$ cat config.mk
export PLATFORM = asap7
export DESIGN_NAME = toy_decode_issue_ctrl
export DESIGN_NICKNAME = d
export VERILOG_FILES = /design/src/rtl/toy_decode_issue_ctrl.sv
export SDC_FILE = /design/constraint.sdc
export NUM_CORES = 1
export LEC_CHECK = 0
export BUFFER_PORTS_ARGS = -buffer_cell BUFx2_ASAP7_75t_R
export CORE_AREA = 1 1 31.1 31.3
export CORNER = TC
export CTS_CLUSTER_SIZE = 12
export DETAILED_ROUTE_END_ITERATION = 8
export DIE_AREA = 0 0 32.1 32.3
export PLACE_DENSITY = 0.52
export SLEW_MARGIN = 20
export SYNTH_ARGS = -nofsm -noshare
export SYNTH_HDL_FRONTEND = slang
export SYNTH_SLANG_ARGS = --single-unit
$ cat constraint.sdc
# times in ps, capacitances in fF
create_clock -name clk -period 1945 [get_ports clk]
set_clock_uncertainty 20 [all_clocks]
set_input_delay 194.5 -clock clk [delete_from_list [all_inputs] [get_ports clk]]
set_output_delay 194.5 -clock clk [all_outputs]
set_load 10 [all_outputs]
$ cat src/rtl/toy_decode_issue_ctrl.sv
// ----------------------------------------------------------------------------
// toy_decode_issue_ctrl
//
// Sits between the fetch buffer and a bank of DEC_NUM parallel decoder lanes.
// Each cycle it can take a contiguous, oldest-first prefix of the fetch
// window into a registered issue group. The group is presented to the
// decoder lanes with independent per-lane valid/ready handshakes. A CSR
// interrupt-injection request is served by a small drain/inject state
// machine. It waits for the current group to drain, then issues a single
// marker instruction on lane 0. A pipeline flush drops everything in flight.
//
// Ports:
//   clk, rst          clock, asynchronous active-high reset
//   flush             pipeline flush (highest priority)
//   fe_vld / fe_rdy   fetch entry valid / consumed, entry 0 is oldest
//   fe_inst/pc/idx    fetch payload, FE_CH entries packed low-to-high
//   dec_vld / dec_rdy per-lane decoder handshake
//   dec_inst/pc/idx   per-lane payload, DEC_NUM lanes packed low-to-high
//   dec_intr          lane carries the interrupt marker
//   csr_intr_vld/pc   interrupt-injection request (held until accepted)
//   csr_intr_rdy      injection accepted this cycle
//
// Optional feature macro: TOY_DEC_ISSUE_PERF_EN
//   Adds perf_issued (non-interrupt lane fires) and perf_stall (IDLE with
//   fetch waiting but the group not free) counters, CNT_W bits, wrapping.
// ----------------------------------------------------------------------------
module toy_decode_issue_ctrl #(
    parameter int FE_CH   = 8,
    parameter int DEC_NUM = 4,
    parameter int INST_W  = 32,
    parameter int ADDR_W  = 32,
    parameter int IDX_W   = 8,
    parameter int CNT_W   = 32
) (
    input  logic                      clk,
    input  logic                      rst,
    input  logic                      flush,
    input  logic [FE_CH-1:0]          fe_vld,
    output logic [FE_CH-1:0]          fe_rdy,
    input  logic [FE_CH*INST_W-1:0]   fe_inst,
    input  logic [FE_CH*ADDR_W-1:0]   fe_pc,
    input  logic [FE_CH*IDX_W-1:0]    fe_idx,
    output logic [DEC_NUM-1:0]        dec_vld,
    input  logic [DEC_NUM-1:0]        dec_rdy,
    output logic [DEC_NUM*INST_W-1:0] dec_inst,
    output logic [DEC_NUM*ADDR_W-1:0] dec_pc,
    output logic [DEC_NUM*IDX_W-1:0]  dec_idx,
    output logic [DEC_NUM-1:0]        dec_intr,
    input  logic                      csr_intr_vld,
    input  logic [ADDR_W-1:0]         csr_intr_pc,
    output logic                      csr_intr_rdy
`ifdef TOY_DEC_ISSUE_PERF_EN
    ,
    output logic [CNT_W-1:0]          perf_issued,
    output logic [CNT_W-1:0]          perf_stall
`endif
);

    typedef enum logic [1:0] {
        ST_IDLE,
        ST_DRAIN,
        ST_WAIT_ACK
    } state_e;

    state_e state_q;

    logic [DEC_NUM-1:0]        vld_q,  vld_d;
    logic [DEC_NUM-1:0]        intr_q, intr_d;
    logic [DEC_NUM*INST_W-1:0] inst_q, inst_d;
    logic [DEC_NUM*ADDR_W-1:0] pc_q,   pc_d;
    logic [DEC_NUM*IDX_W-1:0]  idx_q,  idx_d;

    logic [DEC_NUM-1:0] fire;
    logic [DEC_NUM-1:0] take;
    logic               free;
    logic               load_en;
    logic               inj_en;

    // Upper fetch entries are never consumed; fold them here so they are
    // visibly intentionally unused.
    logic unused_fe;
    assign unused_fe = ^{fe_vld, fe_inst, fe_pc, fe_idx};

    // A lane is free when it is empty or handing off this very cycle, so a
    // new group can be loaded back-to-back with full throughput.
    assign fire = vld_q & dec_rdy;
    assign free = &(~vld_q | dec_rdy);

    // Running AND over fe_vld: a hole in the fetch window stops the take,
    // which keeps the loaded lanes a contiguous in-order prefix.
    always_comb begin
        logic run;
        run  = 1'b1;
        take = '0;
        for (int k = 0; k < DEC_NUM; k++) begin
            run     = run & fe_vld[k];
            take[k] = run;
        end
    end

    // Interrupt requests block fetch even in IDLE so the drain starts at once.
    // Both handshakes are masked during reset so nothing is consumed then.
    assign load_en = !rst && (state_q == ST_IDLE) && free && !flush && !csr_intr_vld;
    assign inj_en  = !rst && (state_q == ST_DRAIN) && free && !flush && csr_intr_vld;

    always_comb begin
        fe_rdy = '0;
        for (int k = 0; k < DEC_NUM; k++) begin
            fe_rdy[k] = load_en & take[k];
        end
    end

    assign csr_intr_rdy = inj_en;

    // Drain/inject sequencer: flush always returns to IDLE; DRAIN waits for
    // the group to empty (or the request to be withdrawn); WAIT_ACK holds
    // fetch off until the marker on lane 0 is taken by the decoder.
    always_ff @(posedge clk or posedge rst) begin
        if (rst) begin
            state_q <= ST_IDLE;
        end else if (flush) begin
            state_q <= ST_IDLE;
        end else begin
            case (state_q)
                ST_IDLE: begin
                    if (csr_intr_vld) state_q <= ST_DRAIN;
                end
                ST_DRAIN: begin
                    if (!csr_intr_vld) state_q <= ST_IDLE;
                    else if (inj_en)   state_q <= ST_WAIT_ACK;
                end
                ST_WAIT_ACK: begin
                    if (fire[0]) state_q <= ST_IDLE;
                end
                default: state_q <= ST_IDLE;
            endcase
        end
    end

    // Lane next-state: flush drops the group, a load or injection replaces
    // it, otherwise fired lanes retire and unfired lanes hold their payload.
    // Lanes not taken by a load keep their stale payload but are invalid.
    always_comb begin
        vld_d  = vld_q;
        intr_d = intr_q;
        inst_d = inst_q;
        pc_d   = pc_q;
        idx_d  = idx_q;
        if (flush) begin
            vld_d  = '0;
            intr_d = '0;
        end else if (load_en) begin
            vld_d  = take;
            intr_d = '0;
            for (int k = 0; k < DEC_NUM; k++) begin
                if (take[k]) begin
                    inst_d[k*INST_W +: INST_W] = fe_inst[k*INST_W +: INST_W];
                    pc_d[k*ADDR_W +: ADDR_W]   = fe_pc[k*ADDR_W +: ADDR_W];
                    idx_d[k*IDX_W +: IDX_W]    = fe_idx[k*IDX_W +: IDX_W];
                end
            end
        end else if (inj_en) begin
            vld_d                 = '0;
            vld_d[0]              = 1'b1;
            intr_d                = '0;
            intr_d[0]             = 1'b1;
            inst_d[0 +: INST_W]   = '0;
            pc_d[0 +: ADDR_W]     = csr_intr_pc;
            idx_d[0 +: IDX_W]     = '0;
        end else begin
            vld_d  = vld_q & ~fire;
            intr_d = intr_q & ~fire;
        end
    end

    always_ff @(posedge clk or posedge rst) begin
        if (rst) begin
            vld_q  <= '0;
            intr_q <= '0;
            inst_q <= '0;
            pc_q   <= '0;
            idx_q  <= '0;
        end else begin
            vld_q  <= vld_d;
            intr_q <= intr_d;
            inst_q <= inst_d;
            pc_q   <= pc_d;
            idx_q  <= idx_d;
        end
    end

    assign dec_vld  = vld_q;
    assign dec_intr = intr_q;
    assign dec_inst = inst_q;
    assign dec_pc   = pc_q;
    assign dec_idx  = idx_q;

`ifdef TOY_DEC_ISSUE_PERF_EN
    logic [CNT_W-1:0] issued_q, issued_d;
    logic [CNT_W-1:0] stall_q,  stall_d;

    // Only real instructions count as issued; the interrupt marker does not.
    always_comb begin
        issued_d = issued_q;
        for (int k = 0; k < DEC_NUM; k++) begin
            issued_d = issued_d + CNT_W'(fire[k] & ~intr_q[k]);
        end
        stall_d = stall_q + CNT_W'((state_q == ST_IDLE) && fe_vld[0] && !free);
    end

    // Counters survive flush; only reset clears them.
    always_ff @(posedge clk or posedge rst) begin
        if (rst) begin
            issued_q <= '0;
            stall_q  <= '0;
        end else begin
            issued_q <= issued_d;
            stall_q  <= stall_d;
        end
    end

    assign perf_issued = issued_q;
    assign perf_stall  = stall_q;
`else
    logic [CNT_W-1:0] unused_cnt;
    assign unused_cnt = '0;
`endif

endmodule
==> results of run 1 <==
## placed cells by master (no fill, tap or decap), drive strengths merged, types with 2 or more instances in the layout
cell type / count
INV: 307
OR4: 2
OR2: 75
TIELO: 4
OA211: 2
AOI211: 3
DFFASRHQN: 298
BUF: 681
OA21: 292
AND3: 6
AND2: 2
NAND2: 149
TIEHI: 298
AND4: 3
AO21: 105
OR3: 36
## where the power goes
group          switching, uW  internal [uW]  total (uW)
Clock                   68.6           97.4         166
Combinational            211           91.8         302
Sequential              16.9            217         234
## cells by family (layout without fill, tap and decap cells)
group,count (synthesis),after routing,synth area share
other cells,2,302,0.000440
buf+inv,393,988,0.106
flops,298,298,0.568
xor+xnor,1,1,0.000806
compound gates,404,404,0.201
simple gates,277,277,0.123
## critical path, stage by stage
cell and delay (ps):
BUFx2 19, OA222x2 39, NAND3x2 62, OR3x1 40, BUFx3 68, NOR2x1 27
BUFx2 44
## registers in the layout (all words and copies together) (netlist names)
name / cells
dec_pc: 128
dec_inst: 128
dec_vld: 4
state_q: 2
dec_idx: 32
dec_intr: 4
## synth_stat cells, drive strengths merged, types with 2 or more instances
cell type / instances / area (sq um)
OR4: 2 / 0.204
AND3: 6 / 0.525
OA211: 2 / 0.233
AND4: 3 / 0.306
DFFASRHQN: 298 / 113
OR2: 75 / 6.56
AOI211: 3 / 0.525
OA21: 292 / 29.8
OR3: 36 / 3.15
NAND2: 149 / 13.0
AO21: 105 / 9.19
INV: 307 / 13.4
AND2: 2 / 0.175
BUF: 86 / 7.74
## metal layers
metal,part of all wire,vias up,track usage
M1,-,5687,-
M2,0.36,8267,0.152
M3,0.40,1135,0.121
M4,0.17,315,0.0539
M5,0.065,8,0.0230
M6,0,6,0
M7,0,-,0
## final timing paths
| kind | to | slack (ps) | cells past startpoint |
|---|---|---|---|
| min reg2reg | dec_intr[3]$_DFF_PP0_ | 38 | 1 |
| min in group asynchronous | dec_inst[20]$_DFFE_PP0P_ | 121 | 3 |
| max in group asynchronous | dec_pc[71]$_DFFE_PP0P_ | 1406 | 6 |
| max reg2reg | dec_inst[79]$_DFFE_PP0P_ | 1325 | 6 |
| max | fe_rdy[2] | 1221 | 7 |
| min | dec_intr[3]$_DFF_PP0_ | 38 | 1 |
## per-stage QoR
stage / hold slack [ps] / instances / total power (uW)
after floorplan: 34.1 / 1675 / 472
after global placement: 37.6 / 2514 / 540
after detailed placement: 39.0 / 2514 / 541
after CTS: 38.8 / 2545 / 709
after global routing: 40.7 / 2548 / 725
final: 37.9 / 2548 / 702
## cell type report
cell class	count	area [sq um]
repair buffers	650	48.2
inverters	307	13.5
well taps	278	8.11
flip-flops and latches	298	113
tie cells	302	13.2
clock buffers	31	9.01
multi-input cells	682	64.8
fillers	4233	630
==> reports/metrics.yaml, run 1 <==
avgSynthCellArea_sq_um: 0.145
fin_ws_ps: 1221
hp-class: "reg2reg"
fin_util: 0.300
drc: 0
wl_m2_um: 2260
cts_made_buffers: 28
diodes: 0
wl_per_cell_um: 2.46
synth-async-reset-ratio: 1.00
max_slew_margin: 0.200
initialDrtViolationCount: 266
place_area_sq_um: 260
worstPathMaxFanout: 74
critPathKind: "in2out"
m3WireLength_um: 2510
dieArea_sq_mm: 0.00104
fmax_mhz: 1380
totalWireLength_um: 6260
ys_warn_count: 1
worstSetupStartpointType: "input pin"
synth_area_sq_um: 199
syn_inst: 1375
overflow: 0
ys_seq_elements: 298
setup_violations: 0
crit_required_ps: 1731
cts_root_buf: "BUFx8"
ir_worst_vdd_uv: 674
cts_tree: "done"
grt_pass1_wl_um: 9110
clkTransAtPathRegs_ps: 13
hold_viol: 0
die_w_um: 32.1
clk_path_buf_depth: 3
ys.flop_type: "DFFASRHQNx1"
cts_setup_buffers: 0
die_y_um: 32.3
portBuffers: 632
clk_latency_ps: 100
cts_resized: 0
num-nets-final: 2893
cp-startpoint: "dec_rdy[3]"
postLayoutCellArea_sq_um: 270
fin_tns_setup_ps: 0
gp_congestion: 0.563
power.leakage_uw: 0.204
p_per_area_mw_per_mm2: 2600
status: "complete, no violations"
worstSetupEndpointType: "primary output"
arrival_ps: 509
dp_hpwl_um: 4880
worst_pin_slew_ps: 256
antenna_left: 0
fin_crit_sh: 0.372
synth.distinct_cells: 27
core_area_sq_um: 900
wl_m4_um: 1080
grt_pass1_vias: 14636
max_cap_viol_count: 0
drive_gt1_frac: 0.466
r2r-start: "dec_vld[3]$_DFF_PP0_"
dpl_worst_slack_ps: 1165
grt_max_degree: 97
ios: 929
vias_per_cell: 6.05
area_growth_pct: 35.5
cts.sinks: 298
worstHoldStart: "dec_intr[3]$_DFF_PP0_"
rsz0062_at_grt: "no"
dr_total_vias: 15418
placementRows: 111
period_needed_ps: 724
htree_num_levels: 1
start_util: 0.221
detail_route.first_pass.iterations: 4
ys_seq_area_frac: 0.568
slew_violations: 0
grt_usage: 0.0700
hold_buffers: 0
(Power assumes the default switching activity.)
==> inputs of run 2 (changes only) <==
Clock period 1945 ps to 740 ps, I/O delays scaled along.
==> reports/metrics.yaml, run 2 (synthesized netlist as in run 1, its figures left out) <==
fin_ws_ps: 144  # -1077 ps
fin_util: 0.341  # +0.0416
cts_root_buf: "BUFx8"
totalWireLength_um: 6450  # +3.0%
cp_top_family: "buffers and inverters"
clk_path_buf_depth: 3  # unchanged
dp_hpwl_um: 4750  # -2.6%
core_area_sq_um: 900  # unchanged
p_per_area_mw_per_mm2: 6200  # +140%
placementRows: 111  # unchanged
rsz0062_at_grt: "no"
die_w_um: 32.1  # unchanged
fin_crit_sh: 0.805
p_sw_uw: 795  # +170%
vias_per_cell: 5.87  # -3.0%
crit_buf_inv: 4  # +1
slowest_delay_ps: 75  # +7 ps
initialDrtViolationCount: 286  # +7.5%
cts_made_buffers: 28  # unchanged
hold_viol: 0  # unchanged
portBuffers: 632  # unchanged
clkPwrFrac: 0.230  # -0.006
drive_gt1_frac: 0.562  # +0.0959
slew_violations: 0  # unchanged
clk_latency_ps: 100  # about the same
fmax_mhz: 1680
dieArea_sq_mm: 0.00104  # unchanged
holdWs_ps: 8.14  # -29.8 ps
arrival_ps: 502  # -7 ps
grt_pass1_vias: 17113  # +17%
crit_slowest_cell: "DFFASRHQNx1"
power.leakage_uw: 0.242  # +19%
ios: 929  # unchanged
cts_setup_buffers: 0  # unchanged
final_common_cell: "BUFx2"
htree_num_levels: 1  # unchanged
ir_worst_vdd_uv: 1880  # +180%
max_slew_margin: 0.235  # +0.0346
gp_congestion: 0.575  # +2.1%
combPwrFrac: 0.447  # +0.016
regToRegSetupSlack_ps: 215  # -1110 ps
worstSetupEndpointType: "primary output"
antenna_left: 0  # unchanged
area_growth_pct: 54.3
detail_route.first_pass.iterations: 4  # unchanged
r2r-start: "state_q[0]$_DFFE_PP0P_"
worstHoldStart: "flush"
final_cell_mix: "BUFx2 (1,128), INVx1 (304), DFFASRHQNx1 (298), TIEHIx1 (298), OA21x2 (292)"
max_cap_viol_count: 0  # unchanged
grt_pass1_wl_um: 9690  # +6.4%
seqPwrFrac: 0.323  # -0.010
dr_total_vias: 17879  # +16%
hp-class: "in2reg"
grt_max_degree: 114  # +18%
power_uw: 1900  # +170%
start_util: 0.221  # unchanged
diodes: 0  # unchanged
worstPathMaxFanout: 74  # unchanged
period_needed_ps: 596
hold_buffers: 496  # +496
critPathKind: "reg2out"
crit_top_cell: "BUFx3"
wl_per_cell_um: 2.12  # -14%
worstSetupStartpointType: "flip-flop"
swShare: 0.418  # -0.00369
setup_violations: 0  # unchanged
cts_resized: 0  # unchanged
cts.sinks: 298  # unchanged
overflow: 0  # unchanged
drc: 0  # unchanged
dpl_worst_slack_ps: 231  # -934 ps
crit_required_ps: 646  # -1084 ps
internal_power_uw: 1110  # +170%
grt_usage: 0.0726  # +0.00264
cts_tree: "done"
status: "complete, no violations"
worst_pin_slew_ps: 245  # -11.1 ps
clkTransAtPathRegs_ps: 13  # about the same
crit_chain: "INVx1, OR4x1, BUFx3, OR3x1, BUFx3, NOR2x1, BUFx2"
num-nets-final: 3391  # +17%
fin_tns_setup_ps: 0  # unchanged
cp-startpoint: "state_q[0]$_DFFE_PP0P_"
die_y_um: 32.3  # unchanged
==> run 2: cell count changes in the layout (fill, tap and decap cells not counted), sizes merged <==
cell,before,now
BUF,681,1178
==> run 2: area by class of cell <==
type | instances | area, sq um
Clock buffer | 30 | 9.04
Fill cell | 4212 | 593
Inverter | 307 | 13.6
Multi-Input combinational cell | 682 | 64.8
Sequential cell | 298 | 113
Tap cell | 278 | 8.11
Tie cell | 302 | 13.2
Timing Repair Buffer | 1148 | 85.5
==> run 2: path summary, 6_finish.rpt <==
check,to,depth (start not counted)
worst min register to register,dec_pc[117]$_DFFE_PP0P_,2
worst max register to register,dec_inst[100]$_DFFE_PP0P_,7
max in group asynchronous,dec_pc[40]$_DFFE_PP0P_,8
worst max-delay path,fe_rdy[2],7
min in group asynchronous,dec_inst[7]$_DFFE_PP0P_,5
worst min-delay path,dec_vld[3]$_DFF_PP0_,4
==> run 2: per-stage QoR <==
stage | cells | instance area [sq um]
2_1_floorplan | 1675 | 212
3_3_place_gp | 2516 | 261
3_5_place_dp | 2516 | 261
4_1_cts | 3042 | 306
5_1_grt | 3045 | 307
6_report | 3045 | 307
==> run 2: power by group through the flow <==
stage | combinational [uW] | sequential [uW] | clock [uW]
6_report | 850 | 615 | 438
5_1_grt | 877 | 620 | 465
4_1_cts | 852 | 615 | 450
3_5_place_dp | 798 | 623 | 0
3_3_place_gp | 797 | 622 | 0
2_1_floorplan | 613 | 620 | 0
==> run 2: worst register-to-register path: stages, from the launching register on <==
cell	delay [ps]
DFFASRHQNx1	75
INVx1	23
OR4x1	58
BUFx3	48
OR4x1	89
BUFx6f	55
NAND2x1	106
OA21x2	29
==> run 2: metal layers <==
layer  wire (um)  vias up  track usage
M4          1020      299       0.0454
M3          2730     1384        0.133
M7             0        -            0
M5           277        2       0.0158
M6             0        0            0
M1             -     6682            -
M2          2420     9512        0.165
==> inputs of run 3 (changes only) <==
Settings changed: PLACE_DENSITY 0.52 to 0.53.
Clock period 740 ps to 495 ps, I/O delays scaled along.
==> reports/metrics.yaml, run 3 (synthesized netlist as in run 1, its figures left out) <==
status: "complete, no violations"
num-nets-final: 3862  # +14%
fin_crit_sh: 0.967
power_uw: 2930  # +54%
worst_pin_slew_ps: 218  # -27.2 ps
portBuffers: 632  # unchanged
nFillCells: 4200  # -0.28%
grt_pass1_vias: 17275  # +0.95%
overflow: 0  # unchanged
reg2reg_depth: 8  # +1
ir_worst_vdd_uv: 2940  # +56%
dr_total_vias: 19840  # +11%
cp-endpoint: "fe_rdy[2]"
grt_usage: 0.0744  # +0.00178
hp-class: "in2reg"
area_growth_pct: 71.8
critPathKind: "reg2out"
r2r_end: "dec_inst[25]$_DFFE_PP0P_"
antenna_left: 0  # unchanged
final_cell_mix: "BUFx2 (1,582), INVx1 (304), DFFASRHQNx1 (298), TIEHIx1 (298), OA21x2 (292)"
wl_per_cell_um: 1.95  # -8.1%
initialDrtViolationCount: 228  # -20%
drive_gt1_frac: 0.626  # +0.0637
grt_max_degree: 75  # -34%
ios: 929  # unchanged
grt_pass1_wl_um: 9890  # +2.0%
combPwrFrac: 0.461  # +0.014
period_needed_ps: 478
cts_root_buf: "BUFx8"
p_per_area_mw_per_mm2: 8570  # +38%
cts_made_buffers: 28  # unchanged
arrival_ps: 409  # -93 ps
dp_hpwl_um: 4930  # +3.7%
slew_violations: 0  # unchanged
totalWireLength_um: 6840  # +6.1%
r2r-start: "dec_vld[3]$_DFF_PP0_"
crit_required_ps: 426  # -221 ps
crit_chain: "OA222x2, NAND3x2, BUFx5, OR3x1, BUFx12, NOR2x1, BUFx4f"
seqPwrFrac: 0.314  # -0.009
core_area_sq_um: 900  # unchanged
cp-startpoint: "dec_vld[3]$_DFF_PP0_"
die_y_um: 32.3  # unchanged
setup_violations: 0  # unchanged
worstPathMaxFanout: 74  # unchanged
internal_power_uw: 1720  # +55%
die_w_um: 32.1  # unchanged
p_sw_uw: 1210  # +53%
hold_viol: 0  # unchanged
cp_top_family: "buffers and inverters"
start_util: 0.221  # unchanged
dieArea_sq_mm: 0.00104  # unchanged
crit_slowest_cell: "DFFASRHQNx1"
placementRows: 111  # unchanged
holdWs_ps: 4.60  # -3.53 ps
clkTransAtPathRegs_ps: 13  # about the same
cts_tree: "done"
clkPwrFrac: 0.225  # -0.005
path_depth: 7  # unchanged
vias_per_cell: 5.64  # -3.9%
worstSetupEndpointType: "primary output"
max_cap_viol_count: 0  # unchanged
detail_route.first_pass.iterations: 4  # unchanged
swShare: 0.414  # -0.00345
cts.sinks: 298  # unchanged
gp_congestion: 0.568  # -1.3%
regToRegSetupSlack_ps: 97  # -118 ps
fmax_mhz: 2090
htree_num_levels: 1  # unchanged
clk_latency_ps: 98  # -2 ps
max_slew_margin: 0.320  # +0.0849
drc: 0  # unchanged
diodes: 0  # unchanged
clk_path_buf_depth: 3  # unchanged
slowest_delay_ps: 64  # -11 ps
final_common_cell: "BUFx2"
power.leakage_uw: 0.290  # +19%
crit_buf_inv: 3  # -1
worstSetupStartpointType: "flip-flop"
==> run 3: worst register-to-register path, delay by kind of cell, from the launching register on <==
family / cells / stage delay [ps]
AO/OA/AOI/OAI: 3 / 113
buffers and inverters: 3 / 103
AND/OR/NAND/NOR: 2 / 76
flip-flops: 1 / 64
==> run 3: through the flow <==
| step | util | worst slack [ps] | setup TNS, ps | area (sq um) | std cells |
|---|---|---|---|---|---|
| after floorplan | - | 1.48 | 0 | 212 | 1675 |
| after global placement | 0.292 | 78.0 | 0 | 262 | 2531 |
| after detailed placement | 0.292 | 79.0 | 0 | 262 | 2531 |
| after CTS | 0.344 | 8.61 | 0 | 309 | 3078 |
| after global routing | 0.380 | -5.54 | -5.54 | 342 | 3516 |
| final | 0.380 | 16.5 | 0 | 342 | 3516 |
==> run 3: worst min-delay path by stage <==
stage | start | endpoint | slack, ps | depth (start not counted)
CTS | fe_idx[15] | dec_idx[15]$_DFFE_PP0P_ | -39 | 3
global route | fe_inst[91] | dec_inst[91]$_DFFE_PP0P_ | -0.4 | 5
floorplan | dec_rdy[1] | dec_intr[1]$_DFF_PP0_ | 32 | 1
global placement | dec_intr[2]$_DFF_PP0_ | dec_intr[2]$_DFF_PP0_ | 37 | 1
detailed placement | dec_intr[2]$_DFF_PP0_ | dec_intr[2]$_DFF_PP0_ | 38 | 1
finish | fe_inst[26] | dec_inst[26]$_DFFE_PP0P_ | 5 | 5
==> run 3: routing by layer <==
metal / vias to the layer above / global-route usage / wire (um)
M1: 7624 / - / -
M2: 10443 / 0.173 / 2470
M3: 1463 / 0.138 / 3060
M4: 306 / 0.0413 / 1040
M5: 4 / 0.0146 / 269
M6: 0 / 0 / 0
M7: - / 0 / 0
==> run 3: power by group through the flow <==
stage / Combinational (uW) / Clock [uW] / Sequential, uW
2_1_floorplan: 917 / 0 / 924
3_3_place_gp: 1190 / 0 / 930
3_5_place_dp: 1200 / 0 / 931
4_1_cts: 1300 / 671 / 920
5_1_grt: 1390 / 696 / 927
6_report: 1350 / 659 / 920
==> run 3: timing repair <==
action,4_1_cts,5_1_grt
pin swaps,0,0
hold buffers,515,436
gates resized for setup,5,3
endpoints found under the hold margin,337,207
endpoints found under the setup margin,2,1
setup buffers,2,0
==> run 3: cell type report <==
class                           instances  area [sq um]  share of cell area
Tap cell                              278          8.11              0.0237
Multi-Input combinational cell        682          64.8               0.189
Timing Repair Buffer                 1619           120               0.352
Sequential cell                       298           113               0.330
Tie cell                              302          13.2              0.0386
Clock buffer                           30          9.04              0.0264
Inverter                              307          13.6              0.0397
